## src/rtl/mouse_pkg.sv

```systemverilog
// Mouse cursor controller types and cursor bitmap geometry.
package mouse_pkg;
  localparam int CURSOR_W = 16;
  localparam int CURSOR_H = 16;

  typedef enum logic [1:0] {
    IDLE   = 2'd0,
    CLAMP  = 2'd1,
    COMMIT = 2'd2
  } mouse_ctl_state_t;
endpackage

```

## src/rtl/vga_pkg.sv

```systemverilog
// VGA timing constants shared across the video pipeline (800x600 @ 40 MHz).
package vga_pkg;
  localparam int H_ACTIVE = 800;
  localparam int V_ACTIVE = 600;
endpackage

```

## src/rtl/edge_rise_det.sv

```systemverilog
// Rising-edge detector: one-cycle pulse on the cycle sig first reads high.
module edge_rise_det (
  input  logic clk40MHz,
  input  logic rst,
  input  logic sig,
  output logic rise
);
  logic sig_d;

  // delayed copy of the input for edge comparison
  always_ff @(posedge clk40MHz) begin
    if (rst) sig_d <= 1'b0;
    else     sig_d <= sig;
  end

  assign rise = sig & ~sig_d;
endmodule

```

## src/rtl/mouse_pos_ctl.sv

```systemverilog
// Frame-synchronous cursor position controller: captures decoder updates,
// commits clamped coordinates at vblank rise, hides cursor after idle frames.
module mouse_pos_ctl
  import mouse_pkg::*;
#(
  parameter int H_ACTIVE    = vga_pkg::H_ACTIVE,
  parameter int V_ACTIVE    = vga_pkg::V_ACTIVE,
  parameter int HIDE_FRAMES = 300
) (
  input  logic        clk40MHz,
  input  logic        rst,
  input  logic [11:0] xpos_raw,
  input  logic [11:0] ypos_raw,
  input  logic        pos_valid,
  input  logic        vblnk,
  output logic [11:0] xpos,
  output logic [11:0] ypos,
  output logic        cursor_en,
  output logic        commit
);
  localparam logic [11:0] X_MAX  = 12'(H_ACTIVE - CURSOR_W);
  localparam logic [11:0] Y_MAX  = 12'(V_ACTIVE - CURSOR_H);
  localparam logic [11:0] X_RST  = 12'(H_ACTIVE / 2);
  localparam logic [11:0] Y_RST  = 12'(V_ACTIVE / 2);
  localparam int          IDLE_W = (HIDE_FRAMES > 0) ? $clog2(HIDE_FRAMES + 1) : 1;
  localparam logic [IDLE_W-1:0] IDLE_MAX = IDLE_W'(HIDE_FRAMES);
  localparam logic        NEVER_HIDE = (HIDE_FRAMES == 0);

  mouse_ctl_state_t state, state_nxt;
  logic              vblnk_rise;
  logic              pending;
  logic [11:0]       pend_x, pend_y;
  logic [11:0]       work_x, work_y;
  logic [IDLE_W-1:0] idle_cnt;
  logic              start;

  edge_rise_det u_vblnk_rise (
    .clk40MHz (clk40MHz),
    .rst      (rst),
    .sig      (vblnk),
    .rise     (vblnk_rise)
  );

  // a commit sequence only begins from IDLE; rises in other states are dropped
  assign start = (state == IDLE) && vblnk_rise && pending;

  // state register
  always_ff @(posedge clk40MHz) begin
    if (rst) state <= IDLE;
    else     state <= state_nxt;
  end

  // next-state: IDLE -> CLAMP -> COMMIT -> IDLE, one step per cycle
  always_comb begin
    state_nxt = state;
    case (state)
      IDLE:    if (start) state_nxt = CLAMP;
      CLAMP:   state_nxt = COMMIT;
      COMMIT:  state_nxt = IDLE;
      default: state_nxt = IDLE;
    endcase
  end

  // capture latest decoder position; a strobe on the start cycle survives for next frame
  always_ff @(posedge clk40MHz) begin
    if (rst) begin
      pending <= 1'b0;
      pend_x  <= '0;
      pend_y  <= '0;
    end else if (pos_valid) begin
      pending <= 1'b1;
      pend_x  <= xpos_raw;
      pend_y  <= ypos_raw;
    end else if (start) begin
      pending <= 1'b0;
    end
  end

  // work registers: snapshot at start, clamp in place during CLAMP
  always_ff @(posedge clk40MHz) begin
    if (rst) begin
      work_x <= '0;
      work_y <= '0;
    end else if (start) begin
      work_x <= pend_x;
      work_y <= pend_y;
    end else if (state == CLAMP) begin
      work_x <= (work_x > X_MAX) ? X_MAX : work_x;
      work_y <= (work_y > Y_MAX) ? Y_MAX : work_y;
    end
  end

  // committed outputs, commit strobe and idle-frame tracking
  always_ff @(posedge clk40MHz) begin
    if (rst) begin
      xpos      <= X_RST;
      ypos      <= Y_RST;
      commit    <= 1'b0;
      idle_cnt  <= '0;
      cursor_en <= 1'b1;
    end else begin
      commit    <= 1'b0;
      cursor_en <= NEVER_HIDE || (idle_cnt < IDLE_MAX);
      if (state == COMMIT) begin
        xpos     <= work_x;
        ypos     <= work_y;
        commit   <= 1'b1;
        idle_cnt <= '0;
      end else if (state == IDLE && vblnk_rise && !pending && idle_cnt != IDLE_MAX) begin
        idle_cnt <= idle_cnt + 1'b1;
      end
    end
  end
endmodule

```

## config.mk

```make
export PLATFORM = asap7
export DESIGN_NAME = mouse_pos_ctl
export DESIGN_NICKNAME = d
export VERILOG_FILES = /design/src/rtl/mouse_pkg.sv /design/src/rtl/vga_pkg.sv /design/src/rtl/edge_rise_det.sv /design/src/rtl/mouse_pos_ctl.sv
export SDC_FILE = /design/constraint.sdc
export NUM_CORES = 1
export LEC_CHECK = 0
export BUFFER_PORTS_ARGS = -buffer_cell BUFx4_ASAP7_75t_R
export CAP_MARGIN = 15
export CORE_ASPECT_RATIO = 0.9
export CORE_MARGIN = 1
export CORE_UTILIZATION = 60
export CORNER = BC
export DETAILED_ROUTE_END_ITERATION = 10
export PLACE_DENSITY = 0.89
export SETUP_SLACK_MARGIN = 30.0
export SLEW_MARGIN = 40
export SYNTH_ARGS = -nofsm -noshare
export SYNTH_HDL_FRONTEND = slang
export SYNTH_SLANG_ARGS = --single-unit
```

## constraint.sdc

```tcl
# times in ps, capacitances in fF
create_clock -name clk40MHz -period 400 [get_ports clk40MHz]
set_clock_uncertainty 20 [all_clocks]
set_input_delay 40 -clock clk40MHz [delete_from_list [all_inputs] [get_ports clk40MHz]]
set_output_delay 40 -clock clk40MHz [all_outputs]
set_load 1 [all_outputs]
```

After elaboration in Yosys (flattened, before gate mapping) --
Index checks and enable logic that the tools add are counted.
Operators by class: bitwise operators 2, reduce and logical (&&, ||, !) cells 13, $add $sub $neg 1, magnitude comparators 3, mux-type cells 11, $mul 0, eq/ne operators 4, div/mod/pow operators 0, shifts and indexed selects 0
Operator list (number):
- two-way mux 12 bit | 6
- > comparator 12 x 10 -> 1 bit (second input constant) | 2
- adder 9 x 1 -> 9 bit (second input constant) | 1
- < comparator 9 bit (second input constant) | 1
- != test 9 bit (second input constant) | 1
- nonzero test 2 bit | 4
- logical AND 1 bit | 4
- case mux 2 bit (2 select lines) | 1
- AND reduction 2 bit | 2
- two-way mux 1 bit | 3
- equality test 2 x 1 -> 1 bit (second input constant) | 1
- equality test 2 bit (second input constant) | 1
- logical NOT 2 bit | 1
- two-way mux 2 bit | 1
- != test 2 bit (second input constant) | 1
- OR reduction 2 bit | 1
- bitwise AND 1 bit | 1
- logical NOT 1 bit | 1
- inverter 1 bit | 1
Storage, ports and cells: output and inout port bits 26, memories kept 0, RAM bits 0, input port bits 28, ROM bits 0, bits in latches 0, logic and storage cells 46, register bits after elaboration 87

Longest topological paths before layout --
Gate-level depths: netlist of run 1.
word-level depth 6, mapped depth 5

Cells and area by module --
From an unflattened synthesis of run 1, not the netlist that was laid out.
Second synthesis, totals: cells, all modules 347, area, all modules 50.753 µm²
Modules (own cells, without submodules):
- mouse_pos_ctl | area each 50.111 µm², instances 1, cells an instance 343, seq. area each 25.078 µm²
- edge_rise_det | area each 0.642 µm², instances 1, cells an instance 4, seq. area each 0.292 µm²

Least setup slack after synthesis of run 1 --
No wires, ideal clock.
kind reg-to-reg, from register state[1], to register work_y[0], data arrival time 162.2 ps, data required time 364.7 ps, period minus slack after synthesis 197.5 ps, cell stages (with the launch flop) 6, library setup time 15.3 ps, slack 202.5 ps, cells stage by stage DFFHQNx1 AND4x2 AND2x4 NAND2x2 INVx8 AO32x2
Between the ends: word-level cells in the longest chain between the ends 5
RTL lines:
- from (decl) | RTL line mouse_pos_ctl.sv:29 | mouse_ctl_state_t state, state_nxt;
- from (signal assigned) | RTL line mouse_pos_ctl.sv:50 | else state <= state_nxt;
- logical NOT 2 bit | RTL line mouse_pos_ctl.sv:45 | assign start = (state == IDLE) && vblnk_rise && pending;
- logical AND 1 bit (2 in a row) | RTL line mouse_pos_ctl.sv:45
- nonzero test 2 bit (no source line)
- AND reduction 2 bit (no source line)
- to (signal assigned) | RTL line mouse_pos_ctl.sv:86 | work_y <= pend_y;
- to (signal assigned) | RTL line mouse_pos_ctl.sv:89 | work_y <= (work_y > Y_MAX) ? Y_MAX : work_y;
- to (decl) | RTL line mouse_pos_ctl.sv:33 | logic [11:0] work_x, work_y;
Parallel ways exist; a longest one is shown, timed or not. A chain may end at the register's enable or synchronous reset.

Worst setup path after layout of run 1 --
from register state[0], to register ypos[1]
Between the ends: word-level cells in the longest chain between the ends 1
RTL lines:
- equality test 2 bit | RTL line mouse_pos_ctl.sv:104 | if (state == COMMIT) begin
- to (signal assigned) | RTL line mouse_pos_ctl.sv:106 | ypos <= work_y;
- to (decl) | RTL line mouse_pos_ctl.sv:17 | output logic [11:0] ypos,
Every way passes these cells.

==> results of run 1 <==
sequential cells by signal (all words and copies together), names as in the netlist, 2 cells and up:
name and count:
pend_y 12, state 2, idle_cnt 9, work_x 12
pend_x 12, xpos 12, ypos 12, work_y 12
worst max-delay path: cells and delay by family (launching register included):
kind	cells	cell delay [ps]
simple gates	1	56
compound gates	1	25
buf+inv	2	80
flops	1	53
cell families after synthesis:
kind of cell    after synthesis  share of synthesized area (%)
compound gates               97                           25.7
xor+xnor                      2                          0.664
buf+inv                      66                           7.27
flops                        87                           52.5
simple gates                 70                           13.8
report_power, final:
part           leakage (nW)  total (mW)  switching [mW]  internal, mW
Combinational          20.4      0.0611          0.0267        0.0344
Clock                  1.99       0.255           0.118         0.137
Sequential             13.9       0.350          0.0104         0.339
layout by cell type (no fill, tap or decap), types with 9 or more instances in the layout:
master,count
AND3x1,10
OAI22x1,20
BUFx4,53
INVx1,50
DFFHQNx1,87
BUFx2,38
OA211x2,30
OR3x1,9
NAND2x1,29
per-stage QoR:
step	worst slack, ps	power [mW]	hold WS, ps	cells	utilization, %
floorplan	203	0.403	14.3	322	-
global placement	148	0.416	15.2	423	69.2
detailed placement	145	0.417	15.4	423	69.2
CTS	153	0.667	0.510	467	74.7
global route	145	0.680	1.75	468	74.8
finish	153	0.666	5.49	468	74.8
final cells by class:
class	count	area, sq um	share of cell area (%)
clock buffer	13	2.00	3.40
clock inverter	3	0.292	0.496
inverter	51	2.33	3.97
multi-input combinational	169	19.4	33.0
sequential	87	25.4	43.1
tap	62	1.81	3.07
timing repair buffer	83	7.61	12.9
cell usage after synthesis (all sizes together):
library cell	count	area share, %
AND2	7	1.4
AND3	11	2.0
AND4	2	0.45
AND5	2	0.85
AO21	6	1.1
AO22	6	1.6
AO32	7	1.9
AOI21	2	0.48
AOI211	4	1.4
AOI22	7	2.1
AOI221	2	0.85
BUF	15	2.4
DFFHQN	87	53
INV	51	4.8
NAND2	30	5.6
NAND3	1	0.33
NOR2	3	0.54
OA21	6	1.3
OA211	30	7.2
OAI21	7	1.7
OAI22	20	6.0
OR2	2	0.36
OR3	9	1.6
OR4	2	0.42
OR5	1	0.24
XNOR2	1	0.33
XOR2	1	0.33
routing by layer:
layer	up-vias	part of all wire (%)
M6	0	0
M3	138	46
M2	1700	41
M5	0	4.8
M1	1281	-
M7	-	0
M4	37	8.1
how the worst max path moves through the flow:
stage                              to  slack (ps)  depth (start not counted)
after global placement    idle_cnt[6]         148                          4
after CTS                     ypos[1]         153                          4
after global routing          ypos[1]         145                          4
after floorplan             work_y[0]         203                          5
after detailed placement  idle_cnt[6]         145                          4
final                         ypos[1]         153                          4
timing repair:
action	CTS	global route
hold buffers	28	1
endpoints found under the hold margin	32	1
setup buffers	0	0
==> impl_results.md, run 1 <==
- Status: finished clean
- Number of remaining DRC errors: 0
- Site Rows: 31
- CTS H-tree lvls: 3
- Vias in the first global route: 2925
- Die area: 120 sq um
- Chip Height: 10.5 um
- Reg2reg end: ypos[1]
- Port-buffer cells: 53
- Area grow syn2layout: 21.8%
- Diode count: 0
- GP Congestion: 0.548
- CP max stage delay: 62 ps
- Routed length on M3: 348 um
- CP startpoint: state[0]
- CTS tree: done
- Worst-path fanout max: 14
- Syn Area/Cell: 0.150 sq um
- Vias per std cell: 6.74
- WS Path Type: reg -> reg
- Worst reg-to-reg setup slack: 153 ps
- Setup violations, final: 0
- Crit end category: flop
- Worst skew pair latency: 48 ps
- Net count after synthesis: 350
- Worst R2R Path Depth: 4
- CTS Root Cell: BUFx2
- LEAKAGE: 36.3 nW
- Post-route ant nets: 0
- CTS clk-pin slew, worst paths: 33 ps
- Worst endpoint required time: 418 ps
- Worst-Margin Slew: 131 ps
- Worst Hold Path EP: pend_x[5]
- CTS resizes: 0
- Worst path cell trace: INVx1, OR3x1, INVx1, AO22x1
- Cell count after synthesis: 322
- Fin nets: 429
- Yosys Warn Count: 1
- Sequential fraction of the synthesis area: 52.5%
- Iteration-0 DRC Markers: 76
- GRT M4 Usage: 2.43%
- Netlist cell types: 35
- Slew Limit Fails: 0
- Starting Density: 61.4%
- M3 Use GR: 14.5%
- Pin count of the biggest net entering global routing: 50
- Hold Path Class: in -> reg
- Critical path's slowest cell: INVx1
- Routing usage on M2: 18.9%
- WL final: 756 um
- Fill count: 378
- Cell Area, Synth: 48.3 sq um
- Number of buffers created by CTS: 9
- First-pass GRT wire length: 1280 um
- Fraction of layout cells with a size suffix above 1: 38.9%
- Core area: 78.6 sq um
- DRT Pass-1 Iters: 3
- Post-DP HPWL: 557 um
- Critical R2R Launch: state[0]
- CTS sink count: 87
- Top Ports: 54
- GR peak layer: M2
- Seq cells post-synth: 87
- Fin area: 58.8 sq um
- FMAX: 4.04 GHz
- Post-route setup TNS: 0 ps
- Worst vdd ir: 0.00401 V
- Power Density: 11300 mW/mm^2
- Final min period: 247 ps
- RSZ-0062 raised after global routing: no
- Hold Path Depth: 3
- Period utilization: 61.9%
- Die X: 11.5 um
- Placed cell areas: 54.4 sq um
- Max clock buf depth: 2
- Hold Path Origin: xpos_raw[5]
- Worst slew margin: 59.0%
- Wl on M2: 310 um
- Via count: 3156
- Startpoint Class: flop
- Hold Vio Cnt, Final: 0
- Crit path DAT: 266 ps
- Remaining global-route overflow: 0
- Maxcap violations: 0
- Gr usage total: 8.02%
- WL M4: 61 um
- Crit path top cell by count: INVx1
- WL/cell: 1.62 um
(Power assumes the default switching activity.)
==> run 2: changes to the inputs <==
--- a/config.mk
+++ b/config.mk
@@ -5,14 +5,15 @@
 export SDC_FILE = /design/constraint.sdc
 export NUM_CORES = 1
 export LEC_CHECK = 0
+export ABC_AREA = 1
 export BUFFER_PORTS_ARGS = -buffer_cell BUFx4_ASAP7_75t_R
 export CAP_MARGIN = 15
 export CORE_ASPECT_RATIO = 0.9
 export CORE_MARGIN = 1
-export CORE_UTILIZATION = 60
+export CORE_UTILIZATION = 58
 export CORNER = BC
 export DETAILED_ROUTE_END_ITERATION = 10
-export PLACE_DENSITY = 0.89
+export PLACE_DENSITY = 0.86
 export SETUP_SLACK_MARGIN = 30.0
 export SLEW_MARGIN = 40
 export SYNTH_ARGS = -nofsm -noshare
==> constraint.sdc (replaced) <==
# times in ps, capacitances in fF
create_clock -name clk40MHz -period 230 [get_ports clk40MHz]
set_clock_uncertainty 20 [all_clocks]
set_input_delay 23 -clock clk40MHz [delete_from_list [all_inputs] [get_ports clk40MHz]]
set_output_delay 23 -clock clk40MHz [all_outputs]
set_load 1 [all_outputs]
==> run 2 against run 1 <==
Effect of this change:
- combinational power rose by 130%
- total power rose by 63%
- clock-buffer cell count rose by 1
- design area rose by 15%
- utilization rose by 0.30 points
- sequential power rose by 71%
- synthesized area rose by 11%
- die area rose by 12%
- via count rose by 14%
- wire length rose by 21%
- first-iteration DRC count fell by 2.6%
- critical path type unchanged
- largest cell class unchanged
==> impl_results.md, run 2 <==
- Power share of the combinational group: 13.1%
- Fin nets: 559
- WS Path Type: reg -> reg
- Via count: 3589
- Worst vdd ir: 0.00677 V
- Routed length on M3: 449 um
- Wl on M2: 373 um
- Starting Density: 59.7%
- Maxcap violations: 0
- Die X: 12.1 um
- Vias in the first global route: 3465
- Post-synth top area share: 47.2%
- Cell Area, Synth: 53.7 sq um
- Largest area contributor in the netlist: DFFHQNx1
- P_int: 0.822 mW
- Iteration-0 DRC Markers: 74
- Core area: 90.0 sq um
- Setup violations, final: 0
- Status: finished clean
- LEAKAGE: 43.1 nW
- Hold Path Class: in -> reg
- Worst-path fanout max: 8
- Fill count: 413
- Crit path DAT: 216 ps
- CP max stage delay: 47 ps
- Site Rows: 33
- WL/cell: 1.52 um
- Switch Pwr: 0.261 mW
- Number of remaining DRC errors: 0
- Power Density: 16000 mW/mm^2
- Cell count after synthesis: 399
- Crit end category: flop
- Startpoint Class: flop
- GP Congestion: 0.538
- DRT Pass-1 Iters: 4
- Max clock buf depth: 2
- Top Ports: 54
- Final Hold Slack: 2.87 ps
- Post-route ant nets: 0
- Combinational family with the most area after synthesis: compound AO/OA/AOI/OAI gates
- Hold Vio Cnt, Final: 0
- Synth area leaders: DFFHQNx1, OA21x2, NAND2x1
- Period utilization: 85.3%
- Slew Limit Fails: 0
- Net count after synthesis: 427
- Diode count: 0
- WL final: 915 um
- Pin count of the biggest net entering global routing: 40
- Port-buffer cells: 53
- Fraction of layout cells with a size suffix above 1: 44.1%
- Vias per std cell: 5.97
- Gr usage total: 8.64%
- Yosys Warn Count: 1
- Critical path's slowest cell: DFFHQNx1
- WL M4: 68 um
- Remaining global-route overflow: 0
- CTS Root Cell: BUFx2
- Simple-Gate Fraction of Synth Area: 16.4%
- Netlist cell types: 30
- Synth Flop Type: DFFHQNx1
- Sequential fraction of the synthesis area: 47.2%
- Most frequent cells in the layout: BUFx2, DFFHQNx1, INVx1, BUFx4, OA21x2
- Post-route setup TNS: 0 ps
- Worst endpoint required time: 250 ps
- Xor and xnor area share after synthesis: 1.49%
- Number of buffers created by CTS: 9
- Post-synth top cells: DFFHQNx1, INVx1, OA21x2
- Syn Area/Cell: 0.135 sq um
- Worst skew pair latency: 48 ps
- Count leader, synth: DFFHQNx1
- Worst path cell trace: AND4x2, NAND2x1, AOI21x1, BUFx3, AND2x2, OA21x2
- Clock Power Share: 31.5%
- RSZ-0062 raised after global routing: yes
- Worst slew margin: 70.4%
- Chip Height: 11.1 um
- Sequential share of power: 55.3%
- CTS tree: done
- Worst-Margin Slew: 94.8 ps
- Compound-cell area share of the yosys netlist: 25.2%
- Async S/R FF share, synth: 0%
- CTS clk-pin slew, worst paths: 29 ps
- Sw frac: 24.1%
- Post-DP HPWL: 612 um
- Area grow syn2layout: 25.8%
- First-pass GRT wire length: 1530 um
- Commonest non-fill, non-tap cell in the layout: BUFx2
- Adder-Cell Fraction of Synth Area: 0%
- Die area: 135 sq um
- FMAX: 5.10 GHz
- CTS H-tree lvls: 3
- CTS sink count: 87
- Final min period: 196 ps
- Seq cells post-synth: 87
==> run 2: cell types whose count changed after synthesis, sizes merged, moves of 12 or more <==
cell | previous run | this run
OA21 | 6 | 44
INV | 51 | 77
OA211 | 30 | 6
OAI22 | 20 | 0
NOR2 | 3 | 18
OAI21 | 7 | 22
AO22 | 6 | 19
NAND2 | 30 | 42
==> run 2: kinds of logic (layout without fill, tap and decap cells) <==
family | after synthesis | after routing
flops | 87 | 87
simple gates | 91 | 91
buf+inv | 96 | 232
xor+xnor | 5 | 5
compound gates | 120 | 120
==> run 2: final timing paths <==
path / startpoint / endpoint / slack [ps] / depth (start not counted)
worst min register to register: ypos[2] / ypos[2] / 16 / 1
worst max register to register: state[1] / idle_cnt[1] / 34 / 6
worst min-delay path: xpos_raw[9] / pend_x[9] / 3 / 4
worst max-delay path: state[1] / idle_cnt[1] / 34 / 6
==> run 2: through the flow <==
step / cells / worst slack, ps / util, % / area (sq um) / power, mW
5_1_grt: 601 / 29.8 / 75.1 / 67.6 / 1.11
3_5_place_dp: 505 / 29.7 / 66.6 / 60.0 / 0.731
4_1_cts: 594 / 30.3 / 74.4 / 67.0 / 1.08
2_1_floorplan: 399 / 38.4 / - / 53.7 / 0.707
6_report: 601 / 33.8 / 75.1 / 67.6 / 1.08
3_3_place_gp: 505 / 33.1 / 66.6 / 60.0 / 0.730
==> run 2: final cells by class <==
cell class | instances | area (sq um) | share of cell area [%]
Inverter | 77 | 3.46 | 5.11
Multi-Input combinational cell | 216 | 23.2 | 34.3
Sequential cell | 87 | 25.4 | 37.5
Tap cell | 66 | 1.92 | 2.85
Timing Repair Buffer | 140 | 12.0 | 17.8
Clock buffer | 14 | 1.50 | 2.22
Clock inverter | 1 | 0.102 | 0.151
==> run 2: power by group through the flow <==
stage	clock (mW)	sequential [mW]	combinational (mW)
2_1_floorplan	0	0.619	0.0879
3_3_place_gp	0	0.620	0.109
3_5_place_dp	0	0.621	0.110
4_1_cts	0.344	0.598	0.140
5_1_grt	0.359	0.600	0.149
6_report	0.341	0.599	0.142
==> run 2: layer usage <==
layer | vias to the layer above | share of wire (%) | track usage, %
M1 | 1535 | - | -
M2 | 1860 | 41 | 19.0
M3 | 157 | 49 | 17.4
M4 | 35 | 7.4 | 2.96
M5 | 2 | 2.4 | 2.78
M6 | 0 | 0.11 | 0
M7 | - | 0 | 0
==> run 2: repair_timing <==
action | CTS | global route
resized for setup | 0 | 1
setup buffers | 0 | 4
hold endpoints to repair | 42 | 3
hold buffers | 74 | 3
endpoints found under the setup margin | 0 | 20
==> run 2: critical path, delay by kind of cell, from the launching register on <==
| kind | cells | cell delay, ps |
|---|---|---|
| AND/OR/NAND/NOR | 3 | 59 |
| flip-flops | 1 | 47 |
| buffers and inverters | 1 | 24 |
| AO/OA/AOI/OAI | 2 | 36 |
==> run 3: changes to the inputs <==
--- a/config.mk
+++ b/config.mk
@@ -10,12 +10,15 @@
 export CAP_MARGIN = 15
 export CORE_ASPECT_RATIO = 0.9
 export CORE_MARGIN = 1
-export CORE_UTILIZATION = 58
+export CORE_UTILIZATION = 59
 export CORNER = BC
+export CTS_BUF_LIST = BUFx2_ASAP7_75t_R BUFx4_ASAP7_75t_R BUFx8_ASAP7_75t_R
 export DETAILED_ROUTE_END_ITERATION = 10
-export PLACE_DENSITY = 0.86
+export PLACE_DENSITY = 0.88
 export SETUP_SLACK_MARGIN = 30.0
 export SLEW_MARGIN = 40
 export SYNTH_ARGS = -nofsm -noshare
 export SYNTH_HDL_FRONTEND = slang
+export SYNTH_HIERARCHICAL = 1
+export SYNTH_MINIMUM_KEEP_SIZE = 0
 export SYNTH_SLANG_ARGS = --single-unit
==> constraint.sdc (replaced) <==
# times in ps, capacitances in fF
create_clock -name clk40MHz -period 210 [get_ports clk40MHz]
set_clock_uncertainty 20 [all_clocks]
set_input_delay 21 -clock clk40MHz [delete_from_list [all_inputs] [get_ports clk40MHz]]
set_output_delay 21 -clock clk40MHz [all_outputs]
set_load 1 [all_outputs]
==> run 3 against run 2 <==
Effect of this change:
- flip-flop and latch count unchanged
- maximum frequency decreased by 0.15%
- cell count increased by 2.3%
- register-to-register slack got worse by 20 ps
==> impl_results.md, run 3 <==
- Adder-Cell Fraction of Synth Area: 0%
- Worst R2R Path Depth: 7
- Worst-Margin Slew: 57.3 ps
- Vias in the first global route: 3646
- Critical R2R Launch: u_vblnk_rise/sig_d
- CTS tree: done
- Net count after synthesis: 422
- Fin nets: 574
- Setup violations, final: 0
- Starting Density: 61.6%
- Power Density: 16700 mW/mm^2
- Inst Count DP: 502
- Chip Height: 11.0 um
- Synth area leaders: DFFHQNx1, OA21x2, INVx1
- DRT Pass-1 Iters: 3
- Diode count: 0
- CTS sink count: 87
- Worst skew pair latency: 48 ps
- Count leader, synth: DFFHQNx1
- Largest area contributor in the netlist: DFFHQNx1
- Area grow syn2layout: 29.9%
- Hold Path Origin: xpos_raw[1]
- FMAX: 5.09 GHz
- Reg2reg end: work_x[5]
- Gr usage total: 9.91%
- CTS clk-pin slew, worst paths: 31 ps
- Post-synth top area share: 48.2%
- Crit path DAT: 217 ps
- Combinational family with the most area after synthesis: compound AO/OA/AOI/OAI gates
- Maxcap violations: 0
- Most frequent cells in the layout: BUFx2, DFFHQNx1, INVx1, BUFx4, OA21x2
- LEAKAGE: 44.6 nW
- Hold Path Depth: 5
- CTS Root Cell: BUFx2
- Total power: 1.14 mW
- Period utilization: 93.6%
- Simple-Gate Fraction of Synth Area: 14.7%
- Number of buffers created by CTS: 9
- Hold Vio Cnt, Final: 0
- Number of remaining DRC errors: 0
- First-pass GRT wire length: 1670 um
- Xor and xnor area share after synthesis: 2.13%
- Worst vdd ir: 0.00544 V
- Vias per std cell: 6.20
- Iteration-0 DRC Markers: 90
- Crit end category: flop
- Via count: 3810
- Fin util: 80.0%
- Worst reg-to-reg setup slack: 13 ps
- Pin count of the biggest net entering global routing: 31
- Status: finished clean
- WL/cell: 1.65 um
- Worst endpoint required time: 231 ps
- Netlist cell types: 31
- Core area: 85.4 sq um
- Seq cells post-synth: 87
- Post-route setup TNS: 0 ps
- Die area: 131 sq um
- WL final: 1010 um
- RSZ-0062 raised after global routing: yes
- Worst slew margin: 82.1%
- Post-Layout Cell Count: 615
- Final min period: 197 ps
- Top Ports: 54
- Synth Flop Type: DFFHQNx1
- WS Path Type: reg -> reg
- Yosys Warn Count: 33
- Max clock buf depth: 2
- Pre-CTS WS: 8.82 ps
- Async S/R FF share, synth: 0%
- Remaining global-route overflow: 0
- Die X: 12.0 um
- GP Congestion: 0.562
- Sequential fraction of the synthesis area: 48.2%
- Fraction of layout cells with a size suffix above 1: 49.2%
- Cell count after synthesis: 394
- Fill count: 356
- Worst-path fanout max: 5
- Port-buffer cells: 53
- Setup slack after layout: 13.5 ps
- Compound-cell area share of the yosys netlist: 25.1%
- Commonest non-fill, non-tap cell in the layout: BUFx2
- Post-route ant nets: 0
- Hold Path Class: in -> reg
- Post-synth top cells: DFFHQNx1, INVx1, OA21x2
- Post-DP HPWL: 650 um
- Site Rows: 32
- CTS H-tree lvls: 3
- Startpoint Class: flop
- Syn Area/Cell: 0.134 sq um
- Cell Area, Synth: 52.6 sq um
- Slew Limit Fails: 0
- Worst Hold Path EP: pend_x[1]
run 3: area by class of cell:
cell class | instances | area [sq um] | share of cell area, %
sequential | 87 | 25.4 | 37.2
multi-input combinational | 210 | 22.5 | 33.0
timing repair buffer | 158 | 13.6 | 19.9
inverter | 80 | 3.66 | 5.36
tap | 64 | 1.87 | 2.73
clock buffer | 10 | 0.831 | 1.22
clock inverter | 6 | 0.423 | 0.619
run 3: stage by stage:
step	hold slack, ps	instance area (sq um)
floorplan	-3.55	52.7
global placement	15.5	59.2
detailed placement	15.7	59.2
CTS	3.08	67.7
global route	2.56	68.3
finish	4.89	68.3
run 3: power by group:
part,internal [mW],switching (mW)
sequential,0.645,0.0142
clock,0.0936,0.217
combinational,0.101,0.0719
total,0.840,0.303
run 3: worst max-delay path by stage:
stage,start,endpoint,depth (start not counted)
global route,u_vblnk_rise/sig_d,work_x[7],7
CTS,u_vblnk_rise/sig_d,work_x[7],7
global placement,vblnk,work_x[2],8
finish,u_vblnk_rise/sig_d,work_x[5],7
floorplan,u_vblnk_rise/sig_d,work_x[0],7
detailed placement,vblnk,work_y[8],8
run 3: logic make-up after synthesis:
group / count (synthesis)
xor+xnor: 7
buf+inv: 99
flops: 87
compound gates: 120
simple gates: 81
run 3: layer usage:
layer	routed length [um]	up-vias	global-route usage [%]
M1	-	1565	-
M2	375	2008	22.2
M3	504	206	20.1
M4	106	31	3.02
M5	25	0	2.98
M6	0	0	0
M7	0	-	0
run 3: worst max-delay path, cell delays in order (launching register included):
cell	delay (ps)
DFFHQNx1	41
AND2x4	17
AND3x4	21
NAND2x2	16
INVx4	7
OR3x1	25
OAI21x1	22
AO21x2	18
run 3: repair_timing:
action	CTS	global route
endpoints found under the hold margin	36	0
gates cloned	3	0
setup buffers	11	4
resized for setup	9	5
hold buffers	79	0
pin swaps	8	8
endpoints found under the setup margin	29	41
